File: config.mk
export PLATFORM = asap7
export DESIGN_NAME = debounce2_flat
export DESIGN_NICKNAME = d
export VERILOG_FILES = /design/src/rtl/debounce_pkg.sv /design/src/rtl/debounce2_if.sv /design/src/rtl/debounce_ch.sv /design/src/rtl/debounce2.sv /design/src/flat_wrapper.sv
export SDC_FILE = /design/constraint.sdc
export NUM_CORES = 1
export LEC_CHECK = 0
export BUFFER_PORTS_ARGS = -buffer_cell BUFx2_ASAP7_75t_R
export CORE_MARGIN = 1
export CORE_UTILIZATION = 35
export CORNER = TC
export DETAILED_ROUTE_END_ITERATION = 7
export GPL_TIMING_DRIVEN = 0
export PLACE_DENSITY = 0.58
export SLEW_MARGIN = 20
export SYNTH_ARGS = -nofsm -noshare
export SYNTH_HDL_FRONTEND = slang
export SYNTH_SLANG_ARGS = --single-unit
File: constraint.sdc
# times in ps, capacitances in fF
create_clock -name CLK -period 180 [get_ports CLK]
set_input_delay 54 -clock CLK [delete_from_list [all_inputs] [get_ports CLK]]
set_output_delay 54 -clock CLK [all_outputs]
set_load 1 [all_outputs]
File: src/rtl/debounce_pkg.sv
// Shared defaults, channel action encoding and counter-width helper for debounce2.
package debounce_pkg;

    localparam int SYNC_STAGES_DEF = 2;
    localparam int DB_CYCLES_DEF   = 4;

    // What a channel does with its counter and stable level at the next edge.
    typedef enum logic [1:0] {
        CH_CLEAR  = 2'd0,  // synchronized level agrees with Q: restart the count
        CH_COUNT  = 2'd1,  // mismatch still too young: keep counting
        CH_ACCEPT = 2'd2   // mismatch persisted DB_CYCLES edges: take the new level
    } ch_action_e;

    // Bits needed to hold 0..db_cycles.
    function automatic int cnt_width(input int db_cycles);
        return (db_cycles < 1) ? 1 : $clog2(db_cycles + 1);
    endfunction

endpackage

File: src/rtl/debounce2_if.sv
// Raw-level inputs and debounced outputs of the two-channel debouncer.
interface debounce2_if;

    logic A_RAW;
    logic B_RAW;
    logic A;
    logic B;
    logic CHG;

    // Environment side: drives raw levels, observes debounced levels.
    modport master (
        output A_RAW,
        output B_RAW,
        input  A,
        input  B,
        input  CHG
    );

    // Debouncer side.
    modport slave (
        input  A_RAW,
        input  B_RAW,
        output A,
        output B,
        output CHG
    );

endinterface

File: src/rtl/debounce_ch.sv
// One debounce channel: synchronizer chain, persistence counter, stable level
// and a strobe marking the edge at which the stable level is updated.
module debounce_ch
    import debounce_pkg::*;
#(
    parameter int SYNC_STAGES = SYNC_STAGES_DEF,
    parameter int DB_CYCLES   = DB_CYCLES_DEF
) (
    input  logic clk,
    input  logic rst_n,
    input  logic raw,
    output logic q,
    output logic upd
);

    localparam int               CNT_W    = cnt_width(DB_CYCLES);
    localparam logic [CNT_W-1:0] CNT_LAST = CNT_W'(DB_CYCLES - 1);

    logic [SYNC_STAGES-1:0] sync;
    logic                   s;
    logic [CNT_W-1:0]       cnt;
    ch_action_e             action;

    // Synchronizer chain: raw enters at bit 0, the synchronized level leaves the top bit.
    always_ff @(posedge clk or negedge rst_n) begin
        // NOTE: the synchronizer is cleared with everything else, so a level caught
        // in flight when reset hits is dropped and must travel the full chain again.
        if (!rst_n) begin
            sync <= '0;
        end else begin
            // NOTE: non-blocking so every stage samples its neighbour's pre-edge value.
            sync <= {sync[SYNC_STAGES-2:0], raw};
        end
    end

    assign s = sync[SYNC_STAGES-1];

    // Decide what the counter and level do at the coming edge.
    always_comb begin
        // NOTE: default first so every path assigns action and no latch is inferred.
        action = CH_CLEAR;
        if (s != q) begin
            action = (cnt == CNT_LAST) ? CH_ACCEPT : CH_COUNT;
        end
    end

    // Persistence counter and stable level; the counter stops at CNT_LAST and never wraps.
    always_ff @(posedge clk or negedge rst_n) begin
        if (!rst_n) begin
            cnt <= '0;
            q   <= 1'b0;
        end else begin
            unique case (action)
                CH_COUNT: begin
                    cnt <= cnt + 1'b1;
                end
                CH_ACCEPT: begin
                    cnt <= '0;
                    q   <= s;
                end
                default: begin
                    cnt <= '0;
                end
            endcase
        end
    end

    // High during the cycle whose closing edge loads a new level into q.
    assign upd = (action == CH_ACCEPT);

endmodule

File: src/rtl/debounce2.sv
// Two independent debounce channels feeding a downstream AND stage, plus a
// registered one-cycle change pulse shared by both channels.
module debounce2
    import debounce_pkg::*;
#(
    parameter int SYNC_STAGES = SYNC_STAGES_DEF,
    parameter int DB_CYCLES   = DB_CYCLES_DEF
) (
    input  logic       CLK,
    input  logic       RST_N,
    debounce2_if.slave bus
);

    logic upd_a;
    logic upd_b;

    debounce_ch #(
        .SYNC_STAGES (SYNC_STAGES),
        .DB_CYCLES   (DB_CYCLES)
    ) u_ch_a (
        .clk   (CLK),
        .rst_n (RST_N),
        .raw   (bus.A_RAW),
        .q     (bus.A),
        .upd   (upd_a)
    );

    debounce_ch #(
        .SYNC_STAGES (SYNC_STAGES),
        .DB_CYCLES   (DB_CYCLES)
    ) u_ch_b (
        .clk   (CLK),
        .rst_n (RST_N),
        .raw   (bus.B_RAW),
        .q     (bus.B),
        .upd   (upd_b)
    );

    // One pulse per updating edge, even when both channels update together.
    always_ff @(posedge CLK or negedge RST_N) begin
        if (!RST_N) begin
            bus.CHG <= 1'b0;
        end else begin
            bus.CHG <= upd_a | upd_b;
        end
    end

endmodule

File: src/flat_wrapper.sv
// flat-port wrapper written by rule: the top's interface ports become plain ports
module debounce2_flat import debounce_pkg::*;
#(
    parameter int SYNC_STAGES = SYNC_STAGES_DEF,
    parameter int DB_CYCLES   = DB_CYCLES_DEF
)
  (CLK, RST_N, bus_A_RAW, bus_B_RAW, bus_A, bus_B, bus_CHG);
  debounce2_if bus_i ();
  input  logic CLK;
  input  logic RST_N;
  input wire logic [$bits(bus_i.A_RAW)-1:0] bus_A_RAW;
  input wire logic [$bits(bus_i.B_RAW)-1:0] bus_B_RAW;
  output wire logic [$bits(bus_i.A)-1:0] bus_A;
  output wire logic [$bits(bus_i.B)-1:0] bus_B;
  output wire logic [$bits(bus_i.CHG)-1:0] bus_CHG;
  assign bus_i.A_RAW = bus_A_RAW;
  assign bus_i.B_RAW = bus_B_RAW;
  assign bus_A = bus_i.A;
  assign bus_B = bus_i.B;
  assign bus_CHG = bus_i.CHG;
  debounce2 #(.SYNC_STAGES(SYNC_STAGES), .DB_CYCLES(DB_CYCLES)) u_core (.CLK(CLK), .RST_N(RST_N), .bus(bus_i));
endmodule
==> results.toml, run 1 <==
[timing]
clock.fmax_mhz = 5080
setup_viol = 3
fin_crit_sh = 1.09
maxSlewHeadroom = 0.828
fin_skew_ps = 2.46
worst_pin_slew_ps = 54.9
finalCriticalPeriod_ps = 197
setup_slack_ps = -16.8
rsz0062_at_grt = "yes"
hold_viol_final = 0
final_max_slew_viol_count = 0

[power]
p_clk_frac = 0.177
powerDensity_nw_per_um2 = 27600
total_power_mw = 0.275
p_seq_frac = 0.425
max-vdd-ir-drop_v = 0.00598
power_switching_mw = 0.0841
combPwrFrac = 0.399
p_sw_frac = 0.305
internal-power_mw = 0.191
p_leak_nw = 5.52

[grt]
grt_remaining_overflow = 0
top_usage_layer = "M3"
m4_usage = 0.0196
grt_pass1_vias = 422
grt.total_usage = 0.0301
use_m3 = 0.0614
grt_use_m2 = 0.0512
grt_pass1_wl_um = 160
grt_max_degree = 14

[critical_path]
cp.arrival_ps = 143
rr_worst_depth = 3
regToRegSetupSlack_ps = 6
r2r-start = "u_core.u_ch_b.q"
cp_max_fo = 2
cp-start-kind = "flip-flop"
r2r_end = "u_core.bus.CHG"
cp-startpoint = "u_core.u_ch_b.q"
required_ps = 126
end_kind = "output pin"
path_class = "flip-flop to output pin"
crit_path_end = "bus_B"

[clock_tree]
cts.reportedPaths.clkPinSlew_ps = 23
cts_num_sinks = 13
clkLatencyLatePin_ps = 40
clockRootBuffer = "BUFx2"
tritoncts = "done"
htree_levels = 1
cts-buffers-inserted = 3
cts.path.max_buffers = 2

[routing]
routedWlPerCell_um = 0.867
avgViaCountPerCell = 4.00
routed_wl_um = 85
drc_errors = 0
wl_m3_um = 43
wl_m2_um = 30
drt_first_pass_iters = 2
detail-route-antenna-nets = 0
via_count = 392
drtIter0Drc = 5
m4_length_um = 7

[finish]
final_cell_mix = "DFFASRHQNx1 (13), TIEHIx1 (13), INVx1 (7), BUFx2 (7), BUFx3 (7)"
area_growth_pct = 34.8
nets = 71
antenna_cells = 0
layout-drive-gt1-share = 0.379
final_core_util = 0.510
nFillCells = 107

[synth]
yosys_register_bits = 13
synthTopCellsByArea = "DFFASRHQNx1 (67%), XOR2x2 (8.7%), AND2x2 (4.7%)"
syn_area_per_cell_um2 = 0.185
synth_adder_area_share = 0
yosys_warnings = 1
synth_top_area_cell = "DFFASRHQNx1"
netlist_area_um2 = 7.41
synth_compound_area_frac = 0.0827
synth-xor-area-share = 0.0866
synthCells = 40
synth_comb_area_leader = "simple AND/OR/NAND/NOR gates"
ys_seq_area_frac = 0.665
ys_types = 10
synth_top_area_share = 0.665
synthSimpleGateAreaFrac = 0.118

[die]
die_h_um = 6.60
die_area_um2 = 43.6
initial_core_util = 0.378
rows = 16
coreArea_um2 = 19.6
die_w_um = 6.60
top_level_ports = 7

[place]
port_buffers = 6
gp_congestion = 0.482
dp_hpwl_um = 69.3

[status]
violations = "negative setup slack"
status = "finished, violations left"

[run]
maxCapViolCount = 0

[min_path]
hp-class = "primary input to asynchronous set/reset pin"
## worst max-delay path, cell delays in order (launching register included)
cell         delay, ps
DFFASRHQNx1         65
INVx1               17
BUFx3               20
## metrics by stage
stage	setup TNS, ps	area (um^2)	hold slack (ps)	instances	setup slack (ps)
after floorplan	0	7.93	32.8	52	30.4
after global placement	0	9.30	47.1	90	23.7
after detailed placement	0	9.30	47.3	90	22.5
after CTS	-35.0	9.99	11.1	98	-16.9
after global routing	-48.6	9.99	9.19	98	-22.3
final	-32.5	9.99	10.3	98	-16.8
## state kept, by name (all words and copies together), names as in the netlist
register and cells:
u_core.u_ch_a.q 1, u_core.u_ch_a.sync 2, u_core.u_ch_a.cnt 3, u_core.u_ch_b.cnt 3
u_core.u_ch_b.q 1, u_core.bus.CHG 1, u_core.u_ch_b.sync 2
## cells by family after synthesis
kind of cell	Yosys count
AOI/OAI and AO/OA	5
xor gates and xnor gates	4
buffers and inverters	7
DFF	13
other	1
and+or+nand+nor	10
## worst min-delay path by stage
| stage | from | to | depth (start not counted) |
|---|---|---|---|
| floorplan | RST_N | u_core.bus.CHG | 0 |
| global placement | u_core.u_ch_b.sync[0] | u_core.u_ch_b.sync[1] | 1 |
| detailed placement | u_core.u_ch_b.sync[0] | u_core.u_ch_b.sync[1] | 1 |
| CTS | RST_N | u_core.u_ch_a.sync[0] | 1 |
| global route | bus_A_RAW | u_core.u_ch_a.sync[0] | 1 |
| finish | RST_N | u_core.u_ch_a.sync[0] | 1 |
## power by group through the flow
stage	Clock, mW	Sequential (mW)	Combinational [mW]
floorplan	0	0.118	0.0709
global placement	0	0.120	0.0862
detailed placement	0	0.120	0.0870
CTS	0.0495	0.117	0.111
global route	0.0524	0.119	0.115
finish	0.0487	0.117	0.110
## metal layers
layer / up-vias / share of wire
M7: - / 0
M6: 0 / 0
M5: 0 / 0.035
M4: 5 / 0.082
M3: 18 / 0.51
M2: 207 / 0.35
M1: 162 / -
## timing repair
action / 4_1_cts / 5_1_grt
setup endpoints to repair: 3 / 3
hold buffers: 0 / 0
pin swaps: 0 / 0
gates resized for setup: 3 / 0
setup buffers: 4 / 0
## synthesized netlist by cell type
library cell  number
AND2x2             4
AND3x1             2
AO33x2             1
AOI21x1            2
DFFASRHQNx1       13
INVx1              7
NOR2x1             4
OA211x2            2
TIEHIx1            1
XOR2x2             4
## area by class of cell
cell class	count	area (um^2)	share of cell area
timing repair buffer	10	0.831	0.0832
multi-input combinational	19	2.13	0.213
tap	32	0.933	0.0934
clock buffer	4	0.292	0.0292
tie	13	0.569	0.0569
sequential	13	4.93	0.493
inverter	7	0.306	0.0307
(Power assumes the default switching activity.)
==> run 2: changes to the inputs <==
--- a/config.mk
+++ b/config.mk
@@ -6,12 +6,14 @@
 export NUM_CORES = 1
 export LEC_CHECK = 0
 export BUFFER_PORTS_ARGS = -buffer_cell BUFx2_ASAP7_75t_R
+export CELL_PAD_IN_SITES_DETAIL_PLACEMENT = 0
+export CELL_PAD_IN_SITES_GLOBAL_PLACEMENT = 1
 export CORE_MARGIN = 1
 export CORE_UTILIZATION = 35
 export CORNER = TC
 export DETAILED_ROUTE_END_ITERATION = 7
 export GPL_TIMING_DRIVEN = 0
-export PLACE_DENSITY = 0.58
+export PLACE_DENSITY = 0.66
 export SLEW_MARGIN = 20
 export SYNTH_ARGS = -nofsm -noshare
 export SYNTH_HDL_FRONTEND = slang
==> results.toml, run 2 (synthesis gave the netlist of run 1 again) <==
[status]
status = "finished, violations left"
violations = "negative setup slack"

[clock_tree]
cts.reportedPaths.clkPinSlew_ps = 24
cts-buffers-inserted = 3
cts.path.max_buffers = 2
clockRootBuffer = "BUFx2"
cts_num_sinks = 13
htree_levels = 1
tritoncts = "done"
clkLatencyLatePin_ps = 41

[place]
gp_congestion = 0.460
place_inst = 90
pre_cts_ws_ps = 23.0
dp_hpwl_um = 69.9
port_buffers = 6

[die]
rows = 16
die_h_um = 6.60
top_level_ports = 7
die_area_um2 = 43.6
initial_core_util = 0.378
coreArea_um2 = 19.6
die_w_um = 6.60

[timing]
fin_tns_setup_ps = -52.2
setup_slack_ps = -23.0
setup_viol = 5
finalCriticalPeriod_ps = 203
rsz0062_at_grt = "yes"
clock.fmax_mhz = 4930
fin_crit_sh = 1.13
final_max_slew_viol_count = 0
maxSlewHeadroom = 0.821
worst_pin_slew_ps = 57.2
fin_skew_ps = 2.82
hold_viol_final = 0

[power]
p_sw_frac = 0.307
p_clk_frac = 0.172
power_switching_mw = 0.0880
total_power_mw = 0.286
p_leak_nw = 5.73
max-vdd-ir-drop_v = 0.00755
internal-power_mw = 0.198
powerDensity_nw_per_um2 = 28300
combPwrFrac = 0.419
p_seq_frac = 0.410

[routing]
via_count = 427
drt_first_pass_iters = 2
drc_errors = 0
detail-route-antenna-nets = 0
routedWlPerCell_um = 0.990
avgViaCountPerCell = 4.31
routed_wl_um = 98
drtIter0Drc = 1

[finish]
area_growth_pct = 36.8
instances_no_fill = 99
top_regs = "u_core.u_ch_a.cnt: 3 flops, u_core.u_ch_b.cnt: 3 flops"
antenna_cells = 0
final_cell_mix = "DFFASRHQNx1 (13), TIEHIx1 (13), INVx1 (7), BUFx2 (7), BUFx3 (7)"
layout-drive-gt1-share = 0.388
nets = 72

[critical_path]
critPathTopFamily = "flip-flops"
cp_num_buf_inv = 2
cp_max_fo = 2
slowest_delay_ps = 67
crit_slowest_cell = "DFFASRHQNx1"
required_ps = 126
cp-start-kind = "flip-flop"
crit_chain = "INVx1, BUFx3"
path_class = "flip-flop to output pin"
cp.arrival_ps = 149
end_kind = "output pin"

[grt]
grt.total_usage = 0.0349
grt_pass1_vias = 448
grt_remaining_overflow = 0
grt_max_degree = 14
grt_pass1_wl_um = 181

[run]
maxCapViolCount = 0

[min_path]
hp-class = "primary input to asynchronous set/reset pin"
[run 2: cell count changes in the layout (fill, tap and decap cells not counted), sizes merged]
cell,before,now
BUF,14,15
[run 2: path summary, 6_finish.rpt]
check	from	to	slack [ps]	cells past startpoint
setup / recovery	u_core.u_ch_b.q	bus_B	-23	2
hold / removal	RST_N	u_core.u_ch_a.cnt[0]	11	1
setup reg to reg	u_core.u_ch_a.q	u_core.u_ch_a.cnt[2]	-6	4
hold reg to reg	u_core.u_ch_b.sync[0]	u_core.u_ch_b.sync[1]	43	1
max in group asynchronous	RST_N	u_core.u_ch_a.cnt[2]	150	1
min in group CLK	bus_A_RAW	u_core.u_ch_a.sync[0]	11	1
[run 2: power by group through the flow]
stage	clock (mW)	sequential (mW)	combinational (mW)
after global placement	0	0.120	0.0866
after CTS	0.0504	0.117	0.106
after detailed placement	0	0.120	0.0873
after floorplan	0	0.118	0.0709
after global routing	0.0536	0.118	0.126
final	0.0492	0.117	0.120
[run 2: timing repair]
item / CTS / global route
hold buffers: 0 / 0
pin swaps: 0 / 2
endpoints found under the hold margin: 0 / 0
endpoints found under the setup margin: 3 / 3
resized for setup: 3 / 1
setup buffers: 3 / 2
[run 2: area by class of cell]
class                      instances  area, um^2
fill                             117        9.46
sequential                        13        4.93
multi-input combinational         19        2.13
timing repair buffer              11       0.977
tap                               32       0.933
tie                               13       0.569
inverter                           7       0.306
clock buffer                       4       0.292
[run 2: metrics by stage]
| stage | util | hold WS (ps) | area (um^2) |
|---|---|---|---|
| 3_5_place_dp | 0.475 | 47.7 | 9.30 |
| 2_1_floorplan | - | 32.8 | 7.93 |
| 4_1_cts | 0.505 | 10.4 | 9.90 |
| 3_3_place_gp | 0.475 | 46.8 | 9.30 |
| 6_report | 0.517 | 10.9 | 10.1 |
| 5_1_grt | 0.517 | 7.65 | 10.1 |
[run 2: metal layers]
| metal | vias to the layer above | GRT usage | part of all wire | wire length (um) |
|---|---|---|---|---|
| M1 | 164 | - | - | - |
| M2 | 237 | 0.0636 | 0.38 | 37 |
| M3 | 19 | 0.0644 | 0.48 | 47 |
| M4 | 7 | 0.0196 | 0.082 | 8 |
| M5 | 0 | 0.0261 | 0.041 | 4 |
| M6 | 0 | 0 | 0 | 0 |
| M7 | - | 0 | 0 | 0 |
==> run 3: changes to the inputs <==
--- a/config.mk
+++ b/config.mk
@@ -9,11 +9,11 @@
 export CELL_PAD_IN_SITES_DETAIL_PLACEMENT = 0
 export CELL_PAD_IN_SITES_GLOBAL_PLACEMENT = 1
 export CORE_MARGIN = 1
-export CORE_UTILIZATION = 35
+export CORE_UTILIZATION = 45
 export CORNER = TC
 export DETAILED_ROUTE_END_ITERATION = 7
 export GPL_TIMING_DRIVEN = 0
-export PLACE_DENSITY = 0.66
+export PLACE_DENSITY = 0.8
 export SLEW_MARGIN = 20
 export SYNTH_ARGS = -nofsm -noshare
 export SYNTH_HDL_FRONTEND = slang
==> constraint.sdc (replaced) <==
# times in ps, capacitances in fF
create_clock -name CLK -period 180 [get_ports CLK]
set_input_delay 18 -clock CLK [delete_from_list [all_inputs] [get_ports CLK]]
set_output_delay 18 -clock CLK [all_outputs]
set_load 1 [all_outputs]
==> results.toml, run 3 (synthesis gave the netlist of run 1 again) <==
[critical_path]
required_ps = 162
path_class = "flip-flop to output pin"
cp.arrival_ps = 151
end_kind = "output pin"
cp-start-kind = "flip-flop"
cp-startpoint = "u_core.u_ch_a.q"
r2r-start = "u_core.u_ch_b.q"
cp_max_fo = 2

[die]
die_h_um = 6.06
rows = 14
die_w_um = 6.06
die_area_um2 = 36.7
initial_core_util = 0.490
top_level_ports = 7
coreArea_um2 = 15.1

[clock_tree]
cts_num_sinks = 13
cts_resized = 0
cts.reportedPaths.clkPinSlew_ps = 24
cts.path.max_buffers = 2
cts_setup_buffers = 0
cts-buffers-inserted = 3
tritoncts = "done"
clockRootBuffer = "BUFx2"
clkLatencyLatePin_ps = 41
htree_levels = 1

[place]
place_inst = 86
gp_congestion = 0.471
pre_cts_ws_ps = 23.9
port_buffers = 6
dp_hpwl_um = 65.4

[routing]
m4_length_um = 9
via_count = 417
routed_wl_um = 89
drc_errors = 0
wl_m3_um = 41
avgViaCountPerCell = 4.34
detail-route-antenna-nets = 0
routedWlPerCell_um = 0.927
drtIter0Drc = 14
wl_m2_um = 36
drt_first_pass_iters = 2

[finish]
instances_no_fill = 96
top_regs = "u_core.u_ch_a.cnt: 3 flops, u_core.u_ch_b.cnt: 3 flops"
layout_commonest_cell = "BUFx2"
antenna_cells = 0
final_cell_mix = "BUFx2 (16), DFFASRHQNx1 (13), TIEHIx1 (13)"
nFillCells = 82
area_growth_pct = 33.9
nets = 73
layout-drive-gt1-share = 0.397

[timing]
hold_viol_final = 0
fin_skew_ps = 3.02
worst_pin_slew_ps = 56.9
setup_slack_ps = 11.2
fin_crit_sh = 0.938
finalCriticalPeriod_ps = 169
setup_viol = 0
final_max_slew_viol_count = 0
maxSlewHeadroom = 0.822
fin_tns_setup_ps = 0
clock.fmax_mhz = 5920
rsz0062_at_grt = "no"

[power]
p_seq_frac = 0.460
p_sw_frac = 0.318
p_leak_nw = 5.37
total_power_mw = 0.256
combPwrFrac = 0.349
p_clk_frac = 0.192
powerDensity_nw_per_um2 = 25800
power_switching_mw = 0.0814
max-vdd-ir-drop_v = 0.00528
internal-power_mw = 0.175

[grt]
grt.total_usage = 0.0352
grt_pass1_wl_um = 158
grt_remaining_overflow = 0
grt_pass1_vias = 405
grt_max_degree = 14

[min_path]
hp-class = "primary input to asynchronous set/reset pin"

[run]
maxCapViolCount = 0

[status]
status = "finished, final reports clean"
==> run 3: changes by cell type in the layout (fill, tap and decap cells not counted) <==
cell	change
BUFx2	+9
BUFx3	-7
BUFx6f	-1
==> run 3: area by class of cell <==
cell class / instances / area [um^2] / share of cell area
sequential: 13 / 4.93 / 0.497
multi-input combinational: 19 / 2.13 / 0.215
timing repair buffer: 12 / 0.875 / 0.0882
tap: 28 / 0.816 / 0.0824
tie: 13 / 0.569 / 0.0574
inverter: 7 / 0.306 / 0.0309
clock buffer: 4 / 0.292 / 0.0294
==> run 3: worst paths after layout <==
check / end / slack [ps] / cells past startpoint
min in group CLK: u_core.u_ch_b.sync[0] / 9 / 3
max in group asynchronous: u_core.u_ch_a.q / 154 / 3
worst min-delay path: u_core.u_ch_b.sync[1] / 7 / 3
worst max register to register: u_core.bus.CHG / 23 / 2
worst max-delay path: bus_A / 11 / 2
worst min register to register: u_core.u_ch_a.sync[1] / 45 / 1
==> run 3: critical path, stage by stage (launching register included) <==
cell	delay, ps
DFFASRHQNx1	68
INVx1	20
BUFx2	22
==> run 3: power groups by stage <==
stage / registers [mW] / logic [mW] / clock network [mW]
2_1_floorplan: 0.118 / 0.0709 / 0
3_3_place_gp: 0.120 / 0.0863 / 0
3_5_place_dp: 0.120 / 0.0867 / 0
4_1_cts: 0.118 / 0.0896 / 0.0496
5_1_grt: 0.119 / 0.0950 / 0.0521
6_report: 0.118 / 0.0892 / 0.0491
==> run 3: per-stage QoR <==
step / util / area [um^2] / hold slack [ps]
floorplan: - / 7.93 / -3.16
finish: 0.656 / 9.91 / 6.67
global placement: 0.608 / 9.19 / 23.4
CTS: 0.656 / 9.91 / 6.82
detailed placement: 0.608 / 9.19 / 23.5
global route: 0.656 / 9.91 / 6.95
==> run 3: per-layer routing <==
metal | vias up | track usage | part of all wire
M7 | - | 0 | 0
M6 | 0 | 0 | 0
M5 | 0 | 0.0172 | 0.022
M4 | 3 | 0.0227 | 0.10
M3 | 13 | 0.0658 | 0.46
M2 | 235 | 0.0693 | 0.40
M1 | 166 | - | -
==> run 3: what timing repair did <==
item                                    4_1_cts  5_1_grt
endpoints found under the setup margin        0        0
hold endpoints to repair                     15        0
hold buffers                                  6        0
